$ cat config.mk
export PLATFORM = ihp-sg13g2
export DESIGN_NAME = cycle_controller
export DESIGN_NICKNAME = d
export VERILOG_FILES = /design/src/rtl/cpu_ctrl_pkg.sv /design/src/rtl/cycle_controller.sv
export SDC_FILE = /design/constraint.sdc
export NUM_CORES = 1
export LEC_CHECK = 0
export ABC_AREA = 0
export BUFFER_PORTS_ARGS = -buffer_cell sg13g2_buf_4
export CAP_MARGIN = 10
export CORE_MARGIN = 18
export CORE_UTILIZATION = 50
export CTS_CLUSTER_SIZE = 7
export DETAILED_ROUTE_END_ITERATION = 16
export PLACE_DENSITY = 0.75
export SYNTH_ARGS = -nofsm -noshare
export SYNTH_HDL_FRONTEND = slang
export SYNTH_SLANG_ARGS = --single-unit
$ cat constraint.sdc
create_clock -name clk -period 1.26 [get_ports clk]
set_input_delay 0.252 -clock clk [delete_from_list [all_inputs] [get_ports clk]]
set_output_delay 0.252 -clock clk [all_outputs]
set_load 0.01 [all_outputs]
$ cat src/rtl/cpu_ctrl_pkg.sv
// Shared CPU control-path definitions: cycle sequencer state encoding and step-code defaults.
package cpu_ctrl_pkg;

  typedef enum logic [1:0] {
    ST_IDLE   = 2'd0,
    ST_RUN    = 2'd1,
    ST_PAUSE  = 2'd2,
    ST_HALTED = 2'd3
  } cyc_state_e;

  localparam int STEP_W_DEF   = 3;
  localparam int MAX_STEP_DEF = 7;

endpackage

$ cat src/rtl/cycle_controller.sv
// Instruction-cycle sequencer: produces the timing-step code for the T0-T7 step decoder,
// with run/halt, instruction-granular single-step, memory-wait stalls and a retired count.
//
// state     | meaning
// ----------+--------------------------------------------------------------
// ST_IDLE   | after reset, nothing executing; start begins at step 0
// ST_RUN    | stepping through an instruction, step code live
// ST_PAUSE  | single-step boundary reached; waiting for step_pulse
// ST_HALTED | stopped at a boundary after halt_req; start resumes
module cycle_controller
  import cpu_ctrl_pkg::*;
#(
  parameter int STEP_W   = STEP_W_DEF,
  parameter int MAX_STEP = MAX_STEP_DEF,
  parameter int CNT_W    = 16
) (
  input  logic              clk,
  input  logic              reset_n,
  input  logic              start,
  input  logic              halt_req,
  input  logic              single_step,
  input  logic              step_pulse,
  input  logic              mem_wait,
  input  logic              instr_done,
  output logic [STEP_W-1:0] step,
  output logic              step_valid,
  output logic              fetch_start,
  output logic              halted,
  output logic [CNT_W-1:0]  instr_count
);

  localparam logic [STEP_W-1:0] LAST_STEP = STEP_W'(MAX_STEP);

  cyc_state_e        state_q, state_d;
  logic [STEP_W-1:0] step_d;
  logic              valid_d, fetch_d, halted_d;
  logic [CNT_W-1:0]  cnt_d;
  logic              halt_pending, pend_d;

  always_ff @(posedge clk or negedge reset_n) begin
    if (!reset_n) begin
      state_q      <= ST_IDLE;
      step         <= '0;
      step_valid   <= 1'b0;
      fetch_start  <= 1'b0;
      halted       <= 1'b0;
      instr_count  <= '0;
      halt_pending <= 1'b0;
    end else begin
      state_q      <= state_d;
      step         <= step_d;
      step_valid   <= valid_d;
      fetch_start  <= fetch_d;
      halted       <= halted_d;
      instr_count  <= cnt_d;
      halt_pending <= pend_d;
    end
  end

  always_comb begin
    state_d  = state_q;
    step_d   = step;
    valid_d  = step_valid;
    fetch_d  = 1'b0;
    halted_d = halted;
    cnt_d    = instr_count;
    // a halt request coincident with the first start still stops after that instruction
    pend_d   = halt_pending | (halt_req & ((state_q != ST_IDLE) | start));

    unique case (state_q)
      ST_IDLE: begin
        if (start) begin
          state_d = ST_RUN;
          step_d  = '0;
          valid_d = 1'b1;
          fetch_d = 1'b1;
        end
      end
      ST_RUN: begin
        if (!mem_wait) begin
          if (instr_done || (step == LAST_STEP)) begin
            cnt_d  = instr_count + CNT_W'(1);
            step_d = '0;
            if (halt_pending) begin
              state_d  = ST_HALTED;
              valid_d  = 1'b0;
              halted_d = 1'b1;
              pend_d   = 1'b0;
            end else if (single_step) begin
              state_d = ST_PAUSE;
              valid_d = 1'b0;
            end else begin
              fetch_d = 1'b1;
            end
          end else begin
            step_d = step + STEP_W'(1);
          end
        end
      end
      ST_PAUSE: begin
        if (halt_req) begin
          state_d  = ST_HALTED;
          halted_d = 1'b1;
          pend_d   = 1'b0;
        end else if (step_pulse || !single_step) begin
          state_d = ST_RUN;
          step_d  = '0;
          valid_d = 1'b1;
          fetch_d = 1'b1;
        end
      end
      ST_HALTED: begin
        if (start) begin
          state_d  = ST_RUN;
          step_d   = '0;
          valid_d  = 1'b1;
          fetch_d  = 1'b1;
          halted_d = 1'b0;
        end
      end
      default: begin
        state_d = ST_IDLE;
      end
    endcase
  end

endmodule

Word-level counts from Yosys, hierarchy flattened

Cells that the tools add are included.

Flip-flop bits (word level): 25
Output and inout bits: 22
Logic and storage cells: 80
Bits of input ports: 8

Equality and inequality tests: 14
Bitwise gates (word level): 4
Mux-type cells: 41
Reduce and logical (&&, ||, !) cells: 12
Add/sub/neg operators: 2

Operators with widths:

| cell                  | number |
|---|---|
| $mux 1                | 23 |
| $add 16x1->16 const B | 1 |
| $mux 3                | 5 |
| $mux 2                | 7 |
| $ne 2x2->1 const B    | 7 |
| $reduce_and 6->1      | 2 |
| $pmux 1 s3            | 3 |
| $pmux 3 s3            | 1 |
| $ne 3x3->1 const B    | 2 |
| $pmux 2 s3            | 1 |
| $reduce_and 5->1      | 1 |
| $eq 2x2->1 const B    | 2 |
| $reduce_and 4->1      | 1 |
| $add 3x1->3 const B   | 1 |
| $eq 3x3->1 const B    | 1 |
| $reduce_and 3->1      | 1 |
| $reduce_bool 3->1     | 1 |
| $eq 2x1->1 const B    | 1 |
| $logic_not 2->1       | 1 |
| $logic_or 1x1->1      | 2 |
| $ne 2x1->1 const B    | 1 |
| $or 1x1->1            | 2 |
| $pmux 1 s2            | 1 |
| $reduce_bool 2->1     | 1 |
| other kinds (4)       | 4 |

Logic depth before layout (Yosys ltp)

Gate-level depths: netlist of the first run.

Depth after elaboration: 8
Gate-level depth with buffers: 6
Mapped depth without buffers: 4

Least setup slack after synthesis of the first run

OpenSTA, ideal clock, no wires.

Path type: reg2reg
Start point: reg step[0]
End point: reg state_q[1]
Cell stages (with the launch flop): 7
Setup time: 0.118 ns
Required time: 1.142 ns
Clock period less this slack: 1.074 ns
Arrival: 0.957 ns
Setup slack: 0.186 ns
Path buffers: 2
Cells stage by stage: dfrbpq_1 nand3_1 a21o_1 buf_4 buf_4 nor4_1 a21o_1

Longest elaborated chain between the ends: 4

Ends and longest elaborated chain:

| item                       | RTL line               | text |
|---|---|---|
| from (decl)                | cycle_controller.sv:25 | `output logic [STEP_W-1:0] step,` |
| from (signal assigned)     | cycle_controller.sv:51 | `step <= step_d;` |
| $eq 3x3->1                 | cycle_controller.sv:81 | `if (instr_done \|\| (step == LAST_STEP)) begin` |
| $logic_or 1x1->1           | cycle_controller.sv:81 |  |
| $ne 2x2->1 (no line)       | -                      |  |
| $reduce_and 5->1 (no line) | -                      |  |
| to (signal assigned)       | cycle_controller.sv:50 | `state_q <= state_d;` |
| to (decl)                  | cycle_controller.sv:34 | `cyc_state_e state_q, state_d;` |

Every way passes these cells.
A chain may end at the register's enable or synchronous reset.

Worst setup path after layout of the first run

Start point: reg instr_count[5]
End point: reg instr_count[12]

Longest elaborated chain between the ends: 1

Ends and longest elaborated chain:

| item                   | RTL line               | text |
|---|---|---|
| from (decl)            | cycle_controller.sv:29 | `output logic [CNT_W-1:0] instr_count` |
| from (signal assigned) | cycle_controller.sv:55 | `instr_count <= cnt_d;` |
| $add 16x1->16          | cycle_controller.sv:82 | `cnt_d = instr_count + CNT_W'(1);` |

Every way passes these cells.

==> reports/results.tsv, run 1 <==
stage	metric	value	unit
yosys	top post-synthesis cells by count	25 x dfrbpq_1, 14 x nand2_1, 12 x xor2_1	
clock_network	maximum clock path buffer count	2	
grt	GRT overflow	0	
routing	first-iteration detailed-routing DRC count	42	
timing	setup ws final	0.1268	ns
power_and_ir_drop	overall power	2.558	mW
setup_path	slowest CP cell	dfrbpq_1	
grt	largest net degree at the start of global routing	9	
clock_network	clock latency on the worst-skew pair	0.19	ns
clock_network	CTS Sinks	25	
timing	final hold vios	0	
cells_and_area	area delta synth->final	22.45	%
yosys	sequential share of the synthesized area	50.19	%
setup_path	WS Path Type	flop to flop	
setup_path	WP data required	1.33	ns
placement	Placer Congestion	0.4732	
cells_and_area	Nets	194	
die	Die W	105.9	um
placement	HPWL after DPL	3400	um
yosys	Post-Syn Instances	140	
die	Rows	18	
cells_and_area	share of layout cells above drive strength 1	22.46	%
timing	Slew Limit Fails	0	
power_and_ir_drop	Worst IR Drop VDD	5.064	mV
setup_path	Startpoint Class	flop	
setup_path	Worst R2R Path Depth	5	
worst_hold_path	Worst Hold Class	input port to async pin	
yosys	top-count cell post-synth	dfrbpq_1	
clock_network	Worst-path clk slew	0.05	ns
setup_path	Crit. End Element	flop	
clock_network	Root Buffer	buf_4	
yosys	synth top area cells	dfrbpq_1 50%, xor2_1 7.1%, nor4_2 4.5%	
timing	setup violators final	0	
setup_path	CP max FO	8	
die	Ports	30	
die	Initial Util	51.53	%
timing	worst-margin pin slew	0.2584	ns
timing	Final Cycle Share	89.93	%
setup_path	crit-path cells	nand4_1, or2_1, buf_1, nor4_2, xor2_1	
placement	I/O Buffers	29	
setup_path	arrival time worst endpoint	1.20	ns
routing	Initial DRT Pass Iterations	4	
routing	Vias/cell	5.818	
setup_path	crit-path max cell delay	0.22	ns
power_and_ir_drop	Power Density	856.0	mW/mm^2
yosys	ys flop type	dfrbpq_1	
timing	max-fanout violation count	0	
yosys	Synth Register Bits	25	
yosys	synthesized area	0.002440	mm^2
clock_network	H-tree depth reported by CTS	2	
timing	Fin Hold WS	0.2611	ns
routing	Vias	1088	
power_and_ir_drop	Static Leak	124.2	nW
timing	Final Critical Period	1.133	ns
timing	Fmax	882.5	MHz
clock_network	CTS tree	built	
timing	Total Neg Setup Slack	0	ns
die	die area	0.01121	mm^2
grt	vias in the first global route	1151	
routing	Avg WL per Cell	22.31	um
yosys	post-synth cell types	26	
flow_run	Max Cap Viol	0	
placement	DP Worst Slack	0.07231	ns
die	Die Y	105.9	um
timing	relative slew slack	89.70	%
routing	DR DRC count	0	
yosys	Yosys top cell by area	dfrbpq_1	
outcome	status	complete, no violations	
routing	Antenna Nets Post-Route	0	
grt	initial antenna violation count	0	
routing	Final Routed Wirelength	4172	um
grt	gr usage total	5.639	%
yosys	average size of a mapped cell	17.43	um^2
yosys	Synth top area share	50.19	%
cells_and_area	diode count	0	
die	tap cells	0	
yosys	Syn Nets	148	
grt	first-pass GRT wire length	6890	um
yosys	synthesis warning total	1	
timing	Clock Skew	0.006708	ns
timing	unrepaired setup endpoints after global routing	false	
die	Core Region	0.004736	mm^2
clock_network	TritonCTS buffer count	5	
==> stage by stage <==
step | area (um^2) | utilization [%] | cells
final | 2988 | 63.10 | 187
after global routing | 2988 | 63.10 | 187
after detailed placement | 2890 | 61.03 | 178
after global placement | 2890 | 61.03 | 178
after floorplan | 2440 | - | 140
after CTS | 2979 | 62.91 | 186
==> worst max-delay path, delay by kind of cell, from the launching register on <==
family | cells | cell delay, ns
and+or+nand+nor | 3 | 0.52
DFF | 1 | 0.22
buffers and inverters | 1 | 0.13
xor gates and xnor gates | 1 | 0.13
==> power by group <==
part,internal (mW),switching [mW],total [mW]
clock network,0.154,0.172,0.326
registers,1.37,0.125,1.49
logic,0.384,0.355,0.738
==> worst paths after layout <==
kind	start	to	slack [ns]
setup reg to reg	instr_count[5]	instr_count[12]	0.13
setup / recovery	instr_count[5]	instr_count[12]	0.13
hold / removal	reset_n	instr_count[5]	0.26
max in group asynchronous	reset_n	halt_pending	0.69
min in group clk	halt_req	halt_pending	0.26
hold reg to reg	instr_count[11]	instr_count[11]	0.29
==> per-layer routing <==
layer,global-route usage [%],routed length [um],part of all wire [%],up-vias
Metal1,-,-,-,602
Metal2,14.88,2343,56,474
Metal3,8.477,1758,42,12
Metal4,0,70,1.7,0
Metal5,0,0,0,-
==> layout make-up <==
cell class	instances	area [um^2]
multi-input combinational	98	1076
clock inverter	3	16.33
sequential	25	1225
timing repair buffer	45	538.9
fill	260	1747
inverter	11	59.88
clock buffer	5	72.58
==> timing repair <==
action | CTS | global route
endpoints found under the setup margin | 0 | 8
setup buffers | 0 | 1
resized for setup | 0 | 1
hold buffers | 0 | 0
endpoints found under the hold margin | 0 | 0
==> sequential cells by signal (all words and copies together) (netlist names) <==
name	flops
instr_count	16
step	3
state_q	2
fetch_start	1
halt_pending	1
halted	1
step_valid	1
==> layout by cell type (no fill, tap or decap), drive strengths merged, types with 6 or more instances in the layout <==
cell type	n
nand2	14
xor2	12
nor4	11
nor3	6
nor2	7
inv	14
dfrbpq	25
buf	50
o21ai	7
==> logic make-up (layout without fill, tap and decap cells) <==
| group | count (synthesis) | after routing | synth area share [%] |
|---|---|---|---|
| compound gates | 22 | 22 | 9.661 |
| buf+inv | 17 | 64 | 5.800 |
| simple gates | 59 | 59 | 24.24 |
| flops | 25 | 25 | 50.19 |
| xor+xnor | 17 | 17 | 10.11 |
No activity file was read; power rests on OpenSTA's default activity.
==> run 2, diff against run 1 <==
Clock period 1.26 ns to 1.2 ns, I/O delays scaled along.
==> run 2 against run 1 <==
Clock power increased by 6.7%. Cell count increased by 1.1%. Critical path depth unchanged. Utilization increased by 0.73 points. Via count increased by 2.5%. Die area unchanged. Critical path type unchanged. Highest routed layer unchanged.
==> reports/results.tsv, run 2 (same netlist as run 1, synthesis figures left out) <==
stage	metric	value	unit	change
outcome	status	complete, no violations		
setup_path	arrival time worst endpoint	1.19	ns	about the same
clock_network	H-tree depth reported by CTS	2		unchanged
cells_and_area	diode count	0		unchanged
routing	Vias/cell	5.899		+1.4%
clock_network	maximum clock path buffer count	2		unchanged
routing	Initial DRT Pass Iterations	4		unchanged
flow_run	Max Cap Viol	0		unchanged
worst_hold_path	Worst Hold Class	input port to flop		
timing	Clock Skew	0.004029	ns	-0.002679 ns
clock_network	CTS tree	built		
timing	worst-margin pin slew	0.2467	ns	-0.01173 ns
setup_path	Startpoint Class	flop		
power_and_ir_drop	Power Density	900.7	mW/mm^2	+5.2%
grt	largest net degree at the start of global routing	9		unchanged
timing	Final Cycle Share	93.95	%	+4.0 points
power_and_ir_drop	Worst IR Drop VDD	5.822	mV	+15%
grt	GRT overflow	0		unchanged
placement	I/O Buffers	29		unchanged
routing	Antenna Nets Post-Route	0		unchanged
routing	Final Routed Wirelength	4292	um	+2.9%
die	tap cells	0		unchanged
timing	Fin Hold WS	0.2332	ns	-0.02799 ns
setup_path	Worst R2R Path Depth	5		unchanged
placement	DP Worst Slack	0.05585	ns	-0.01646 ns
power_and_ir_drop	Static Leak	124.8	nW	+0.48%
die	Core Region	0.004736	mm^2	unchanged
timing	Slew Limit Fails	0		unchanged
setup_path	WP data required	1.27	ns	-0.06 ns
clock_network	post-CTS setup buffers	0		unchanged
grt	first-pass GRT wire length	7034	um	+2.1%
grt	gr usage total	5.791	%	+0.15 points
setup_path	WS Path Type	flop to flop		
routing	Vias	1115		+2.5%
cells_and_area	area delta synth->final	23.87	%	
timing	Fmax	887.0	MHz	+0.51%
cells_and_area	Fill cells	245		-5.8%
setup_path	CP max FO	8		unchanged
clock_network	Root Buffer	buf_4		
routing	first-iteration detailed-routing DRC count	53		+26%
die	Ports	30		unchanged
routing	DR DRC count	0		unchanged
timing	relative slew slack	90.16	%	+0.47 points
die	Initial Util	51.53	%	unchanged
placement	HPWL after DPL	3411	um	+0.33%
cells_and_area	Regs by FF count	instr_count: 16 flops, step: 3 flops, state_q: 2 flops		
cells_and_area	Largest register FFs	16		unchanged
timing	final hold vios	0		unchanged
clock_network	TritonCTS buffer count	5		unchanged
setup_path	Crit. End Element	flop		
die	die area	0.01121	mm^2	unchanged
clock_network	CTS Sinks	25		unchanged
grt	vias in the first global route	1216		+5.6%
clock_network	clock latency on the worst-skew pair	0.20	ns	about the same
cells_and_area	Nets	196		+1.0%
cells_and_area	most flop-heavy register	instr_count		
die	Rows	18		unchanged
clock_network	cts repair resizes	0		unchanged
cells_and_area	most common cell after layout, fill and taps aside	buf_4		
grt	initial antenna violation count	0		unchanged
placement	Placer Congestion	0.4647		-1.8%
timing	max-fanout violation count	0		unchanged
placement	dpl cell area	0.002916	mm^2	+0.88%
clock_network	Worst-path clk slew	0.05	ns	about the same
cells_and_area	commonest non-fill, non-tap cells in the layout	35 x buf_4, 25 x dfrbpq_1, 15 x buf_1		
timing	setup violators final	0		unchanged
timing	Final Critical Period	1.127	ns	-0.005724 ns
cells_and_area	share of layout cells above drive strength 1	23.81	%	+1.3 points
cells_and_area	Final Cell Area	0.003023	mm^2	+1.2%
die	Die W	105.9	um	unchanged
routing	Avg WL per Cell	22.71	um	+1.8%
timing	setup ws final	0.07256	ns	-0.05428 ns
worst_hold_path	Worst Hold Depth	3		
die	Die Y	105.9	um	unchanged
clock_network	Hold Buf Count CTS	0		unchanged
-- run 2: critical path, cell delays in order, from the launching register on --
cell	delay [ns]
dfrbpq_1	0.19
nand3_1	0.16
a21o_2	0.23
buf_2	0.14
nor3_1	0.16
xnor2_1	0.12
-- run 2: layer usage --
| metal | GRT usage, % | routed length, um | vias up | share of wire, % |
|---|---|---|---|---|
| Metal1 | - | - | 602 | - |
| Metal2 | 15.18 | 2370 | 497 | 55 |
| Metal3 | 8.675 | 1816 | 16 | 42 |
| Metal4 | 0.1320 | 105 | 0 | 2.4 |
| Metal5 | 0 | 0 | - | 0 |
-- run 2: layout make-up --
class | count | area [um^2] | area share (%)
flip-flops and latches | 25 | 1225 | 40.52
multi-input cells | 98 | 1087 | 35.95
repair buffers | 47 | 562.5 | 18.61
clock buffers | 5 | 72.58 | 2.401
inverters | 11 | 59.88 | 1.981
clock inverters | 3 | 16.33 | 0.5402
-- run 2: final timing paths --
check	startpoint	end	slack (ns)
hold reg to reg	instr_count[15]	instr_count[15]	0.28
setup / recovery	step[2]	instr_count[4]	0.07
min in group asynchronous	reset_n	instr_count[2]	0.25
hold / removal	halt_req	halt_pending	0.23
setup reg to reg	step[2]	instr_count[4]	0.07
max in group asynchronous	reset_n	halted	0.66
-- run 2: where the power goes --
group          switching (mW)  total (mW)  internal [mW]
logic                   0.385       0.805          0.420
registers               0.133        1.57           1.44
clock network           0.186       0.348          0.162
-- run 2: through the flow --
stage | util (%) | total power, mW | setup TNS (ns) | cells
3_5_place_dp | 61.57 | 2.392 | 0 | 181
5_1_grt | 63.83 | 2.868 | -0.01836 | 189
6_report | 63.83 | 2.723 | 0 | 189
2_1_floorplan | - | 1.970 | 0 | 140
3_3_place_gp | 61.57 | 2.368 | 0 | 181
4_1_cts | 63.45 | 2.742 | 0 | 189
==> run 3, diff against run 2 <==
Clock period 1.2 ns to 1.45 ns, I/O delays scaled along.
==> run 3 against run 2 <==
Power shrank 18%. Clock power shrank 18%. Critical path depth is the same. Via count grew 3.2%. Clock skew is essentially flat.
==> reports/results.tsv, run 3 (same netlist as run 1, synthesis figures left out) <==
stage	metric	value	unit	change
outcome	status	complete, no violations		
setup_path	Crit. End Element	flop		
die	Initial Util	51.53	%	unchanged
timing	Final Critical Period	1.256	ns	+0.1287 ns
die	Rows	18		unchanged
routing	DR DRC count	0		unchanged
timing	Fmax	796.1	MHz	-10%
power_and_ir_drop	Worst IR Drop VDD	6.372	mV	+9.4%
cells_and_area	diode count	0		unchanged
routing	Metal3 wire len	1768	um	-2.6%
grt	largest net degree at the start of global routing	9		unchanged
routing	Vias/cell	6.222		+5.5%
timing	Clock Skew	0.003791	ns	-0.0002382 ns
die	Core Region	0.004736	mm^2	unchanged
clock_network	CTS tree	built		
clock_network	clock latency on the worst-skew pair	0.19	ns	about the same
die	Ports	30		unchanged
timing	worst-margin pin slew	0.2420	ns	-0.004606 ns
cells_and_area	commonest non-fill, non-tap cells in the layout	34 x buf_4, 25 x dfrbpq_1, 14 x inv_1, 14 x nand2_1, 13 x buf_1		
die	Die W	105.9	um	unchanged
timing	final hold vios	0		unchanged
cells_and_area	most common cell after layout, fill and taps aside	buf_4		
clock_network	post-CTS setup buffers	0		unchanged
cells_and_area	most flop-heavy register	instr_count		
timing	setup ws final	0.1938	ns	+0.1213 ns
power_and_ir_drop	Power Density	750.5	mW/mm^2	-17%
clock_network	Hold Buf Count CTS	0		unchanged
clock_network	cts repair resizes	0		unchanged
clock_network	Worst-path clk slew	0.05	ns	about the same
routing	first-iteration detailed-routing DRC count	51		-3.8%
cells_and_area	share of layout cells above drive strength 1	22.16	%	-1.6 points
power_and_ir_drop	Static Leak	127.5	nW	+2.1%
routing	Metal4 wire length	155	um	+48%
placement	Placer Congestion	0.4769		+2.6%
setup_path	WS Path Type	flop to flop		
placement	HPWL after DPL	3299	um	-3.3%
setup_path	CP max FO	8		unchanged
cells_and_area	Fill cells	247		+0.82%
routing	Antenna Nets Post-Route	0		unchanged
cells_and_area	Layout Cells excl Fill	185		-2.1%
grt	vias in the first global route	1155		-5.0%
cells_and_area	Regs by FF count	instr_count: 16 flops, step: 3 flops, state_q: 2 flops		
timing	max-fanout violation count	0		unchanged
cells_and_area	Nets	192		-2.0%
timing	unrepaired setup endpoints after global routing	false		
cells_and_area	area delta synth->final	21.78	%	
clock_network	CTS Sinks	25		unchanged
cells_and_area	Largest register FFs	16		unchanged
setup_path	arrival time worst endpoint	1.33	ns	+0.14 ns
grt	first-pass GRT wire length	6948	um	-1.2%
die	tap cells	0		unchanged
routing	Final Routed Wirelength	4256	um	-0.84%
setup_path	WP data required	1.52	ns	+0.25 ns
timing	setup violators final	0		unchanged
clock_network	H-tree depth reported by CTS	2		unchanged
clock_network	maximum clock path buffer count	2		unchanged
placement	number of instances in the placed design	177		-2.2%
placement	DP Worst Slack	0.2058	ns	+0.1499 ns
routing	Initial DRT Pass Iterations	4		unchanged
worst_hold_path	Worst Hold Class	flop to flop		
grt	GRT overflow	0		unchanged
routing	Vias	1151		+3.2%
routing	DRT Metal2 WL	2332	um	-1.6%
timing	relative slew slack	90.35	%	+0.18 points
clock_network	TritonCTS buffer count	5		unchanged
timing	Slew Limit Fails	0		unchanged
routing	Avg WL per Cell	23.01	um	+1.3%
timing	Total Neg Setup Slack	0	ns	unchanged
die	die area	0.01121	mm^2	unchanged
flow_run	Max Cap Viol	0		unchanged
grt	gr usage total	5.525	%	-0.27 points
placement	I/O Buffers	29		unchanged
cells_and_area	final core occ	62.76	%	-1.1 points
die	Die Y	105.9	um	unchanged
setup_path	Startpoint Class	flop		
timing	Final Cycle Share	86.63	%	-7.3 points
grt	initial antenna violation count	0		unchanged
clock_network	Root Buffer	buf_4		
-- run 3: area by class of cell --
cell class	count	area, um^2	share of cell area [%]
clock buffers	5	72.58	2.442
flip-flops and latches	25	1225	41.21
inverters	11	59.88	2.015
clock inverters	3	16.33	0.5495
multi-input cells	98	1074	36.14
repair buffers	43	524.4	17.64
-- run 3: report_power, final --
| group | internal [mW] | switching (mW) | total, mW |
|---|---|---|---|
| logic | 0.331 | 0.289 | 0.620 |
| registers | 1.19 | 0.136 | 1.33 |
| clock network | 0.134 | 0.151 | 0.284 |
-- run 3: path summary, 6_finish.rpt --
check                                      from               to  slack (ns)  cells after the start
worst max-delay path                    step[0]  instr_count[10]        0.19                      5
worst min-delay path            instr_count[15]  instr_count[15]        0.28                      1
worst max register to register          step[0]  instr_count[10]        0.19                      5
worst min register to register  instr_count[15]  instr_count[15]        0.28                      1
max in group asynchronous               reset_n  instr_count[10]        0.86                      2
min in group asynchronous               reset_n   instr_count[7]        0.30                      1
-- run 3: metal layers --
metal   vias up  part of all wire (%)  GRT usage [%]
Metal1      596                     -              -
Metal3       41                    42          8.146
Metal5        -                     0              0
Metal2      514                    55          14.66
Metal4        0                   3.6         0.1320
-- run 3: worst max-delay path: stages (launching register included) --
cell and delay [ns]:
dfrbpq_1 0.25, nand3_1 0.16, a21o_1 0.17, buf_1 0.18, nor4_1 0.23, xor2_1 0.14
-- run 3: metrics by stage --
step                hold slack, ns  power, mW  area, um^2
floorplan                   0.2811      1.630        2440
global placement            0.2698      1.941        2883
detailed placement          0.2696      1.964        2883
CTS                         0.2875      2.252        2972
global route                0.2943      2.354        2972
finish                      0.2824      2.231        2972
